`config.mk`:
```
export PLATFORM = asap7
export DESIGN_NAME = byte_serial_adder32
export DESIGN_NICKNAME = d
export VERILOG_FILES = /design/src/rtl/byte_serial_adder32_pkg.sv /design/src/rtl/prefix_add8.sv /design/src/rtl/byte_serial_adder32.sv
export SDC_FILE = /design/constraint.sdc
export NUM_CORES = 1
export LEC_CHECK = 0
export BUFFER_PORTS_ARGS = -buffer_cell BUFx2_ASAP7_75t_R
export CORE_ASPECT_RATIO = 0.9
export CORE_MARGIN = 1
export CORE_UTILIZATION = 58
export CORNER = TC
export DETAILED_ROUTE_END_ITERATION = 7
export PLACE_DENSITY = 0.83
export SYNTH_ARGS = -nofsm -noshare
export SYNTH_HDL_FRONTEND = slang
export SYNTH_SLANG_ARGS = --single-unit
```
`constraint.sdc`:
```
# times in ps, capacitances in fF
create_clock -name clk -period 654 [get_ports clk]
set_clock_uncertainty 10 [all_clocks]
set_input_delay 130.8 -clock clk [delete_from_list [all_inputs] [get_ports clk]]
set_output_delay 130.8 -clock clk [all_outputs]
set_load 10 [all_outputs]
```
`src/rtl/byte_serial_adder32_pkg.sv`:
```
// rtl/byte_serial_adder32_pkg.sv - shared FSM state type and default sizing for the byte-serial adder
package byte_serial_adder32_pkg;

    typedef enum logic [1:0] {
        IDLE = 2'd0,
        ADD  = 2'd1,
        DONE = 2'd2
    } state_t;

    localparam int SLICE_DEFAULT = 8;
    localparam int WIDTH_DEFAULT = 32;

endpackage

```
`src/rtl/prefix_add8.sv`:
```
// rtl/prefix_add8.sv - combinational Kogge-Stone slice adder with carry-in
module prefix_add8 #(
    parameter int W = 8
) (
    input  logic [W-1:0] a,
    input  logic [W-1:0] b,
    input  logic         cin,
    output logic [W-1:0] s,
    output logic         cout
);

    localparam int LV = $clog2(W);

    logic [W-1:0] p0;
    logic [W-1:0] gv;
    logic [W-1:0] pv;
    logic [W-1:0] gn;
    logic [W-1:0] pn;

    assign p0 = a ^ b;

    // cin is folded into bit 0's generate so every prefix group carries it along
    always_comb begin
        gv    = a & b;
        pv    = p0;
        gn    = '0;
        pn    = '0;
        gv[0] = gv[0] | (pv[0] & cin);
        for (int l = 0; l < LV; l++) begin
            gn = gv;
            pn = pv;
            for (int i = (1 << l); i < W; i++) begin
                gn[i] = gv[i] | (pv[i] & gv[i - (1 << l)]);
                pn[i] = pv[i] & pv[i - (1 << l)];
            end
            gv = gn;
            pv = pn;
        end
        s    = p0 ^ {gv[W-2:0], cin};
        cout = gv[W-1];
    end

endmodule

```
`src/rtl/byte_serial_adder32.sv`:
```
// rtl/byte_serial_adder32.sv - slice-serial adder: one SLICE-bit prefix add per cycle, valid/ready handshakes
module byte_serial_adder32
    import byte_serial_adder32_pkg::*;
#(
    parameter int WIDTH = WIDTH_DEFAULT,
    parameter int SLICE = SLICE_DEFAULT
) (
    input  logic             clk,
    input  logic             rst_n,
    input  logic             in_valid,
    output logic             in_ready,
    input  logic [WIDTH-1:0] a,
    input  logic [WIDTH-1:0] b,
    input  logic             cin,
    output logic             out_valid,
    input  logic             out_ready,
    output logic [WIDTH-1:0] sum,
    output logic             cout
);

    localparam int NSLICE = WIDTH / SLICE;
    localparam int KW     = (NSLICE > 1) ? $clog2(NSLICE) : 1;
    localparam logic [KW-1:0] K_LAST = KW'(NSLICE - 1);

    state_t           state;
    state_t           state_n;
    logic [WIDTH-1:0] a_r;
    logic [WIDTH-1:0] b_r;
    logic [WIDTH-1:0] sum_r;
    logic             carry;
    logic [KW-1:0]    k;
    logic [SLICE-1:0] s_a;
    logic [SLICE-1:0] s_b;
    logic [SLICE-1:0] s_sum;
    logic             s_cout;
    logic             last;

    assign in_ready  = (state == IDLE);
    assign out_valid = (state == DONE);
    assign sum       = sum_r;
    assign cout      = carry;
    assign last      = (k == K_LAST);

    assign s_a = a_r[SLICE*int'(k) +: SLICE];
    assign s_b = b_r[SLICE*int'(k) +: SLICE];

    prefix_add8 #(.W(SLICE)) u_slice (
        .a    (s_a),
        .b    (s_b),
        .cin  (carry),
        .s    (s_sum),
        .cout (s_cout)
    );

    always_ff @(posedge clk or negedge rst_n) begin
        if (!rst_n) begin
            state <= IDLE;
        end else begin
            state <= state_n;
        end
    end

    always_comb begin
        state_n = state;
        case (state)
            IDLE:    if (in_valid)  state_n = ADD;
            ADD:     if (last)      state_n = DONE;
            DONE:    if (out_ready) state_n = IDLE;
            default: state_n = IDLE;
        endcase
    end

    // carry holds cin until slice 0 consumes it, then the running slice carry, then cout
    always_ff @(posedge clk or negedge rst_n) begin
        if (!rst_n) begin
            a_r   <= '0;
            b_r   <= '0;
            sum_r <= '0;
            carry <= 1'b0;
            k     <= '0;
        end else begin
            case (state)
                IDLE: begin
                    if (in_valid) begin
                        a_r   <= a;
                        b_r   <= b;
                        carry <= cin;
                        k     <= '0;
                    end
                end
                ADD: begin
                    sum_r[SLICE*int'(k) +: SLICE] <= s_sum;
                    carry <= s_cout;
                    k     <= last ? '0 : k + KW'(1);
                end
                default: ;
            endcase
        end
    end

endmodule

```
==> metrics.md, run 1 <==
| Metric | Value |
|---|---|
| Status | finished clean |
| Adder-cell area share of the yosys netlist | 1.12% |
| Final min period | 503 ps |
| Via density | 6.69 |
| CTS Buf Count | 9 |
| Core Box Area | 139 sq um |
| CTS tree | built |
| First-pass GRT wire length | 2.53 mm |
| Final period util | 76.9% |
| Synth top area cells | DFFASRHQNx1 46%, AO21x1 8.3%, NOR2x1 8.3% |
| Post-synthesis compound-gate area fraction | 23.0% |
| Hold WC Path Type | register to register |
| Xor and xnor area share after synthesis | 1.54% |
| Distinct cells, synth | 38 |
| Die H | 13.4 um |
| Clock sinks | 101 |
| Row count | 41 |
| Pre-antenna DRT Iters | 4 |
| Most frequent cells in the layout | 103 x BUFx2, 101 x DFFASRHQNx1, 101 x TIEHIx1 |
| Drt drc | 0 |
| CP endpoint kind | register |
| Worst EP required | 708 ps |
| Cell count after synthesis | 574 |
| Gpl congestion | 0.563 |
| Critical path peak fanout | 25 |
| Vias in the first global route | 5368 |
| # diodes | 0 |
| Startpoint Class | register |
| WP data arrival | 558 ps |
| FFs w/ async S/R, synth | 100% |
| Final ANT Viol Nets | 0 |
| H-tree depth reported by CTS | 3 |
| DP Cell Count | 830 |
| Cell Area, Synth | 83.4 sq um |
| Final hold vios | 0 |
| CTS Buffer Depth | 2 |
| Commonest non-fill, non-tap cell in the layout | BUFx2 |
| Fin. max-slew vios | 0 |
| Hold depth | 1 |
| Fill count | 733 |
| Drt wl/cell | 1.85 um |
| Pin count of the biggest net entering global routing | 64 |
| Sum of negative setup slack | 0 ps |
| Largest family of logic cells by synthesized area | compound AO/OA/AOI/OAI gates |
| Synth Warn # | 1 |
| Final WL | 1.56 mm |
| Simple-gate portion of the synthesized area | 20.6% |
| # hold bufs at CTS | 0 |
| DIE AREA | 196 sq um |
| Initial Util | 59.9% |
| FF+latch count, synth | 101 |
| Number of setup violations in the final report | 0 |
| Final Non-Filler Cells | 844 |
| Fraction of layout cells with a size suffix above 1 | 31.5% |
| Total number of vias | 5645 |
| Slew @ Worst Pin | 230 ps |
| Root Buffer | BUFx4 |
| Area growth syn-to-layout | 15.6% |
| Slew HR | 28.1% |
| I/O pins | 104 |
| Hpwl dp | 1.19 mm |
| Seq/Total Area, Yosys | 45.9% |
| Chip Width | 14.6 um |
| # port buffers | 103 |
| Yosys top cell area share | 45.9% |
| Synthesized area per cell | 0.145 sq um |
| Clk pin slew, worst setup/hold paths | 28 ps |
| Fmax | 1990 MHz |
| Detailed Route Iter0 Violations | 254 |
| Grt ovf | 0 |
| Synth area leader | DFFASRHQNx1 |
| Crit path kind | register to register |
| Synth Flop Type | DFFASRHQNx1 |
| R2R cell count | 10 |
| Nets@finish | 830 |
| Post-CTS Setup Inserts | 0 |
| Post_cts resized | 0 |
| RSZ-0062 raised after global routing | no |
| Max cap viols | 0 |
| GRT Overall Usage | 10.0% |
| Worst skew pair latency | 66 ps |
==> worst max-delay path, cell delays in order, from the launching register on <==
cell	delay (ps)
DFFASRHQNx1	58
BUFx3	41
INVx1	73
OA211x2	75
OR2x2	29
FAx1	32
INVx1	20
AO21x1	31
OA221x2	44
OR4x1	38
OA211x2	39
==> cell type report <==
cell class              instances  area [sq um]  share of cell area [%]
clock buffers                  14          1.75                    1.81
inverters                      61          2.70                    2.80
multi-input cells             374          38.5                    40.0
flip-flops and latches        101          38.3                    39.7
well taps                      82          2.39                    2.48
tie cells                     101          4.42                    4.58
repair buffers                111          8.34                    8.65
==> cell usage after synthesis (5+ instances only) <==
library cell	count
OA21x2	19
DFFASRHQNx1	101
OR4x1	5
NOR2x1	79
BUFx12f	5
AND3x1	7
NAND2x1	42
AOI221x1	6
OR3x1	11
OA211x2	28
AO21x1	79
AOI21x1	5
INVx1	60
BUFx2	27
OAI21x1	9
AND2x2	25
OR2x2	15
AO211x2	8
==> flip-flops by register name, indices dropped and copies added (netlist names) <==
register  count
state         2
cout          1
k             2
b_r          32
a_r          32
sum          32
==> per-layer routing <==
metal	vias to the layer above	global-route usage [%]	routed length [um]
M6	0	0	0
M3	372	19.9	778
M4	63	3.06	173
M7	-	0	0
M1	2162	-	-
M2	3048	22.3	537
M5	0	4.18	72
==> kinds of logic (layout without fill, tap and decap cells) <==
group / count (synthesis) / in the layout
AO/OA/AOI/OAI: 169 / 169
XOR/XNOR: 8 / 8
adder cells (fa/ha/maj): 6 / 6
buffers and inverters: 98 / 186
flip-flops: 101 / 101
other: 1 / 101
AND/OR/NAND/NOR: 191 / 191
==> metrics by stage <==
step | hold WS [ps] | worst slack (ps) | cell area, sq um | util (%)
6_report | 56.8 | 151 | 96.4 | 69.2
5_1_grt | 58.0 | 140 | 96.4 | 69.2
4_1_cts | 56.5 | 160 | 96.4 | 69.2
3_5_place_dp | 57.4 | 162 | 94.7 | 68.0
3_3_place_gp | 55.9 | 175 | 94.7 | 68.0
2_1_floorplan | 52.5 | 180 | 87.8 | -
==> final timing paths <==
path,start,end,slack (ps)
max reg2reg,k[0]$_DFFE_PN0P_,sum[6]$_DFFE_PN0P_,151
max,k[0]$_DFFE_PN0P_,sum[6]$_DFFE_PN0P_,151
max in group asynchronous,rst_n,a_r[17]$_DFFE_PN0P_,426
min in group asynchronous,rst_n,sum[12]$_DFFE_PN0P_,72
min reg2reg,sum[21]$_DFFE_PN0P_,sum[21]$_DFFE_PN0P_,57
min,sum[21]$_DFFE_PN0P_,sum[21]$_DFFE_PN0P_,57
Power of run 1 is not shown: default switching activity piles up to over one toggle a cycle in this logic, so the estimate is an artifact.
==> run 2, diff against run 1 <==
- ABC_AREA: unset -> 1
- CORE_UTILIZATION: 58 -> 52
- PLACE_DENSITY: 0.83 -> 0.79
- clock period: 654 -> 462 ps (I/O delays scaled with it)
==> run 2 against run 1 <==
Worst setup slack lost 110 ps. Flip-flop and latch count unchanged. Via count fell by 5.5%. Die area grew 5.9%. Register-to-register slack worse by 110 ps. Global-route usage decreased by 1.1 points. Cell area down 2.3%. Routed wire length down 6.5%. First-iteration DRC count is 31% lower. Count of clock-buffer cells in the layout unchanged. Core utilization is 6.9 points lower. Critical path type unchanged. Critical endpoint is now sum[20]$_DFFE_PN0P_. Largest cell class is now sequential cells.
==> metrics.md, run 2 <==
| Metric | Value |
|---|---|
| GRT Overall Usage | 8.94% (-1.1 points) |
| Post_cts resized | 0 (unchanged) |
| DP Cell Count | 834 (+0.48%) |
| FFs w/ async S/R, synth | 100% (unchanged) |
| Seq/Total Area, Yosys | 47.9% (+2.0 points) |
| Fmax | 2380 MHz (+20%) |
| Drt wl/cell | 1.72 um (-7.1%) |
| Worst skew pair latency | 68 ps (+2 ps) |
| Most frequent cells in the layout | 149 x NOR2x1, 104 x BUFx2, 101 x DFFASRHQNx1, 101 x TIEHIx1, 79 x AO21x1 |
| Fin. max-slew vios | 0 (unchanged) |
| Post-CTS Setup Inserts | 0 (unchanged) |
| Fill count | 809 (+10%) |
| Leak pwr | 56.1 nW |
| Commonest cells post-synth | 149 x NOR2x1, 101 x DFFASRHQNx1, 79 x AO21x1 |
| Synth Warn # | 1 (unchanged) |
| Max layer used | M5 |
| PD cells | 20300 nW/um^2 |
| Core Box Area | 151 sq um (+8.5%) |
| Pin count of the biggest net entering global routing | 130 (+100%) |
| # hold bufs at CTS | 0 (unchanged) |
| Detailed Route Iter0 Violations | 176 (-31%) |
| Post-synthesis compound-gate area fraction | 19.4% (-3.6 points) |
| Multi-input gate area | 36.0 sq um (-6.7%) |
| # diodes | 0 (unchanged) |
| Cell Area, Synth | 79.9 sq um (-4.1%) |
| Status | finished clean |
| Synth top area cells | DFFASRHQNx1 48%, NOR2x1 16%, AO21x1 8.6% |
| Synth Flop Type | DFFASRHQNx1 |
| Hold WC Path Type | input port to register |
| Most frequent cell after synthesis | NOR2x1 |
| Yosys top cell area share | 47.9% (+2.0 points) |
| Distinct cells, synth | 28 (-26%) |
| Final period util | 90.8% (+14 points) |
| Worst EP required | 500 ps (-208 ps) |
| RR Startpoint | k[0]$_DFFE_PN0P_ |
| Clock sinks | 101 (unchanged) |
| Row count | 43 (+4.9%) |
| WP data arrival | 458 ps (-100 ps) |
| Synthesized area per cell | 0.141 sq um (-2.6%) |
| Critical path peak fanout | 6 (-76%) |
| RSZ-0062 raised after global routing | no |
| CTS tree | built |
| Nets@finish | 830 (unchanged) |
| Root Buffer | BUFx4 |
| Clk pin slew, worst setup/hold paths | 29 ps (+2 ps) |
| Largest family of logic cells by synthesized area | simple AND/OR/NAND/NOR gates |
| Critical path origin | k[0]$_DFFE_PN0P_ |
| Total number of vias | 5336 (-5.5%) |
| Reg2Reg Setup Slack | 43 ps (-108 ps) |
| Final Non-Filler Cells | 850 (+0.71%) |
| Reg area | 38.3 sq um (unchanged) |
| Peak supply drop | 0.00795 V |
| Slew HR | 12.1% (-16 points) |
| Number of setup violations in the final report | 0 (unchanged) |
| Hold depth | 2 (+1) |
| CTS Buf Count | 9 (unchanged) |
| FF+latch count, synth | 101 (unchanged) |
| Pre-antenna DRT Iters | 4 (unchanged) |
| Chip Width | 15.1 um (+2.9%) |
| Final WL | 1.46 mm (-6.5%) |
| Fin util | 62.3% (-6.9 points) |
| Area growth syn-to-layout | 17.8% |
| # port buffers | 103 (unchanged) |
| Adder-cell area share of the yosys netlist | 0.511% (-0.61 points) |
| DIE AREA | 207 sq um (+5.9%) |
| I/O pins | 104 (unchanged) |
| Gpl congestion | 0.558 (-0.87%) |
| Drt drc | 0 (unchanged) |
| Crit path kind | register to register |
| First-pass GRT wire length | 2.41 mm (-4.5%) |
| Simple-gate portion of the synthesized area | 22.9% (+2.3 points) |
| H-tree depth reported by CTS | 3 (unchanged) |
| Xor and xnor area share after synthesis | 2.21% (+0.67 points) |
| Hpwl dp | 1.10 mm (-8.0%) |
| Final min period | 419 ps (-83.7 ps) |
| Area post-placement | 92.4 sq um (-2.4%) |
| Synth area leader | DFFASRHQNx1 |
| Sum of negative setup slack | 0 ps (unchanged) |
| Final Instance Area | 94.2 sq um (-2.3%) |
| CTS Buffer Depth | 2 (unchanged) |
| M3 wire len | 704 um (-9.5%) |
| Cell count after synthesis | 565 (-1.6%) |
| Slew @ Worst Pin | 281 ps (+51.2 ps) |
| Via density | 6.28 (-6.1%) |
| M4 wire length | 146 um (-16%) |
| Vias in the first global route | 5143 (-4.2%) |
| Startpoint Class | register |
| Final ANT Viol Nets | 0 (unchanged) |
| Hold Worst Slack | 30.2 ps (-26.7 ps) |
| Final hold vios | 0 (unchanged) |
| Fraction of layout cells with a size suffix above 1 | 21.6% (-9.9 points) |
| CP endpoint kind | register |
| Grt ovf | 0 (unchanged) |
| Initial Util | 52.9% (-7.0 points) |
| Commonest non-fill, non-tap cell in the layout | NOR2x1 |
| R2R cell count | 10 (unchanged) |
| Die H | 13.8 um (+2.9%) |
| Reg-to-Reg End | sum[20]$_DFFE_PN0P_ |
| Routed M2 length | 552 um (+2.8%) |
| Max cap viols | 0 (unchanged) |
| CP endpoint | sum[20]$_DFFE_PN0P_ |
-- run 2: cell types whose count changed after synthesis, sizes merged, moves of 11 or more --
cell	change
OA211	-26
OR2	-14
AND2	-16
OAI21	+23
BUF	-11
NOR2	+70
AOI21	+18
-- run 2: how the worst min path moves through the flow --
stage	startpoint	slack, ps	end
global placement	sum[21]$_DFFE_PN0P_	60	sum[21]$_DFFE_PN0P_
finish	a[2]	30	a_r[2]$_DFFE_PN0P_
global route	a[6]	26	a_r[6]$_DFFE_PN0P_
floorplan	rst_n	61	a_r[0]$_DFFE_PN0P_
CTS	a[2]	28	a_r[2]$_DFFE_PN0P_
detailed placement	sum[13]$_DFFE_PN0P_	60	sum[13]$_DFFE_PN0P_
-- run 2: critical path: stages (launching register included) --
cell         delay, ps
DFFASRHQNx1         90
NOR2x1              35
INVx1               25
OA22x2              31
OA211x2             37
FAx1                35
FAx1                48
NOR2x1              21
AOI21x1             15
XOR2x2              37
AOI21x1             15
-- run 2: metrics by stage --
stage,setup slack [ps],power (mW)
floorplan,25.0,1.64
global placement,49.3,1.76
detailed placement,42.8,1.77
CTS,42.3,1.92
global route,23.9,1.99
finish,42.5,1.91
-- run 2: logic make-up (layout without fill, tap and decap cells) --
family,count (synthesis),count (layout)
AO/OA/AOI/OAI,152,152
XOR/XNOR,11,11
adder cells (fa/ha/maj),2,2
buffers and inverters,92,191
flip-flops,101,101
other,1,101
AND/OR/NAND/NOR,206,206
-- run 2: per-layer routing --
layer / vias up / GRT usage, %
M7: - / 0
M6: 0 / 0
M5: 0 / 3.01
M4: 57 / 3.33
M3: 317 / 17.2
M2: 2906 / 20.7
M1: 2056 / -
-- run 2: report_power, final --
group / switching [mW] / internal, mW / leakage, nW
sequential: 0.0955 / 0.445 / 17.6
combinational: 0.781 / 0.444 / 36.3
clock: 0.0831 / 0.0649 / 2.20
-- run 2: layout make-up --
class | count | area share (%)
repair buffers | 109 | 8.73
clock inverters | 2 | 0.186
well taps | 86 | 2.66
tie cells | 101 | 4.69
clock buffers | 14 | 1.72
multi-input cells | 371 | 38.2
inverters | 66 | 3.16
flip-flops and latches | 101 | 40.7
No activity file was read; power rests on OpenSTA's default activity.
==> run 3, diff against run 2 <==
--- a/config.mk
+++ b/config.mk
@@ -15,2 +15,4 @@
 export PLACE_DENSITY = 0.79
+export RECOVER_POWER = 25
+export SKIP_LAST_GASP = 1
 export SYNTH_ARGS = -nofsm -noshare
==> constraint.sdc (replaced) <==
# times in ps, capacitances in fF
create_clock -name clk -period 462 [get_ports clk]
set_clock_uncertainty 10 [all_clocks]
set_input_delay 46.2 -clock clk [delete_from_list [all_inputs] [get_ports clk]]
set_output_delay 46.2 -clock clk [all_outputs]
set_load 10 [all_outputs]
==> run 3 against run 2 <==
The flow now finishes with violations (max-slew violations). Worst hold slack got worse by 27 ps. Sequential share of layout area decreased by 2.4 points. Critical path type unchanged. Via count increased by 5.8%. Worst setup slack improved by 0.22 ps. Critical endpoint is now sum[31]$_DFFE_PN0P_. Cell count is 10% higher. Core utilization grew 3.9 points. Combinational power is essentially flat.
==> metrics.md, run 3 (synthesis gave the netlist of run 2 again) <==
| Metric | Value |
|---|---|
| Drt drc | 0 (unchanged) |
| Die H | 13.8 um (unchanged) |
| Worst skew pair latency | 67 ps (about the same) |
| CP endpoint kind | register |
| Fraction of layout cells with a size suffix above 1 | 29.5% (+7.9 points) |
| WP data arrival | 456 ps (-2 ps) |
| Peak supply drop | 0.00788 V (-0.88%) |
| Hpwl dp | 1.11 mm (+1.5%) |
| Fin. max-slew vios | 60 (+60) |
| Pin count of the biggest net entering global routing | 130 (unchanged) |
| Hold endpoint | b_r[30]$_DFFE_PN0P_ |
| M3 wire len | 761 um (+8.1%) |
| Commonest non-fill, non-tap cell in the layout | BUFx2 |
| PD cells | 19100 nW/um^2 (-5.9%) |
| Via density | 6.03 (-3.9%) |
| Chip Width | 15.1 um (unchanged) |
| CTS Buffer Depth | 2 (unchanged) |
| R2R cell count | 12 (+2) |
| Routed M2 length | 558 um (+1.1%) |
| Post_cts resized | 0 (unchanged) |
| CTS tree | built |
| Total number of vias | 5645 (+5.8%) |
| RR Startpoint | k[0]$_DFFE_PN0P_ |
| Reg2Reg Setup Slack | 43 ps (about the same) |
| Fill count | 837 (+3.5%) |
| Initial Util | 52.9% (unchanged) |
| M4 wire length | 161 um (+10%) |
| Worst EP required | 498 ps (-2 ps) |
| # diodes | 0 (unchanged) |
| Hold WC Path Type | input port to register |
| Reg-to-Reg End | sum[31]$_DFFE_PN0P_ |
| Slew @ Worst Pin | 372 ps (+90.7 ps) |
| Vias in the first global route | 5394 (+4.9%) |
| H-tree depth reported by CTS | 3 (unchanged) |
| Number of setup violations in the final report | 0 (unchanged) |
| Status | finished, violations left |
| Final min period | 419 ps (-0.221 ps) |
| Startpoint Class | register |
| Hold Worst Slack | 2.90 ps (-27.3 ps) |
| Core Box Area | 151 sq um (unchanged) |
| GRT Overall Usage | 9.23% (+0.29 points) |
| Row count | 43 (unchanged) |
| DIE AREA | 207 sq um (unchanged) |
| Detailed Route Iter0 Violations | 139 (-21%) |
| Leak pwr | 61.2 nW (+9.2%) |
| Final Instance Area | 100 sq um (+6.3%) |
| # port buffers | 103 (unchanged) |
| I/O pins | 104 (unchanged) |
| Area growth syn-to-layout | 25.2% |
| Post-CTS Setup Inserts | 0 (unchanged) |
| Pre-antenna DRT Iters | 4 (unchanged) |
| CTS Buf Count | 9 (unchanged) |
| Drt wl/cell | 1.64 um (-4.5%) |
| Beginning of the worst hold path | b[30] |
| Area post-placement | 92.3 sq um (about the same) |
| Crit path kind | register to register |
| Root Buffer | BUFx4 |
| Slew HR | -16.3% (-28 points) |
| Grt ovf | 0 (unchanged) |
| Most frequent cells in the layout | 195 x BUFx2, 149 x NOR2x1, 101 x DFFASRHQNx1, 101 x TIEHIx1, 79 x AO21x1 |
| Critical path peak fanout | 21 (+15) |
| Final WL | 1.54 mm (+5.1%) |
| Final hold vios | 0 (unchanged) |
| Failing checks | max-slew violations |
| Fmax | 2390 MHz (about the same) |
| Hold depth | 3 (+1) |
| Clock sinks | 101 (unchanged) |
| Sum of negative setup slack | 0 ps (unchanged) |
| Power consumption | 1.91 mW (about the same) |
| Final ANT Viol Nets | 0 (unchanged) |
| Clk pin slew, worst setup/hold paths | 28 ps (-2 ps) |
| Max cap viols | 0 (unchanged) |
| Final period util | 90.7% (about the same) |
| Nets@finish | 917 (+10%) |
| Gpl congestion | 0.563 (+0.90%) |
| RSZ-0062 raised after global routing | no |
| First-pass GRT wire length | 2.51 mm (+3.8%) |
## run 3: repair_timing
| item | 4_1_cts | 5_1_grt |
|---|---|---|
| hold buffers | 66 | 21 |
| endpoints found under the setup margin | 0 | 0 |
| hold endpoints to repair | 112 | 22 |
## run 3: critical path, stage by stage, from the launching register on
cell and delay (ps):
DFFASRHQNx1 90, INVx4 26, BUFx3 51, NOR2x1 23, OAI21x1 17, NAND2x1 23
XOR2x2 48, NAND2x1 18, NOR2x1 16, NAND2x1 11, AOI21x1 17, NOR2x2 20
AOI21x1 16
## run 3: metrics by stage
stage	utilization [%]	setup WS, ps	instances
after floorplan	-	25.0	665
after global placement	61.1	49.1	834
after detailed placement	61.1	43.9	834
after CTS	65.3	44.1	915
after global routing	66.2	26.1	936
final	66.2	42.8	936
## run 3: worst max-delay path by stage
stage / startpoint / endpoint
3_5_place_dp: k[0]$_DFFE_PN0P_ / sum[20]$_DFFE_PN0P_
3_3_place_gp: k[1]$_DFFE_PN0P_ / sum[20]$_DFFE_PN0P_
6_report: k[0]$_DFFE_PN0P_ / sum[31]$_DFFE_PN0P_
2_1_floorplan: k[0]$_DFFE_PN0P_ / sum[12]$_DFFE_PN0P_
4_1_cts: k[0]$_DFFE_PN0P_ / sum[20]$_DFFE_PN0P_
5_1_grt: k[0]$_DFFE_PN0P_ / sum[20]$_DFFE_PN0P_
## run 3: power by group
group	total (mW)	switching, mW	internal (mW)	leakage (nW)
logic	1.24	0.783	0.455	41.9
clock network	0.133	0.0796	0.0536	1.73
registers	0.542	0.0964	0.446	17.6
total	1.91	0.959	0.954	61.2
## run 3: layout make-up
type                       instances  area [sq um]  share of cell area (%)
multi-input combinational        371          36.0                    35.9
clock buffer                      14          1.41                    1.41
tie                              101          4.42                    4.41
sequential                       101          38.3                    38.3
tap                               86          2.51                    2.51
timing repair buffer             196          14.4                    14.4
clock inverter                     1        0.0729                  0.0729
inverter                          66          2.97                    2.97
## run 3: per-layer routing
metal  track usage (%)  vias up  share of wire [%]
M3                18.3      344                 50
M7                   0        -                  0
M6                   0        0                  0
M4                3.50       53                 10
M2                21.2     3019                 36
M1                   -     2229                  -
M5                2.40        0                3.6
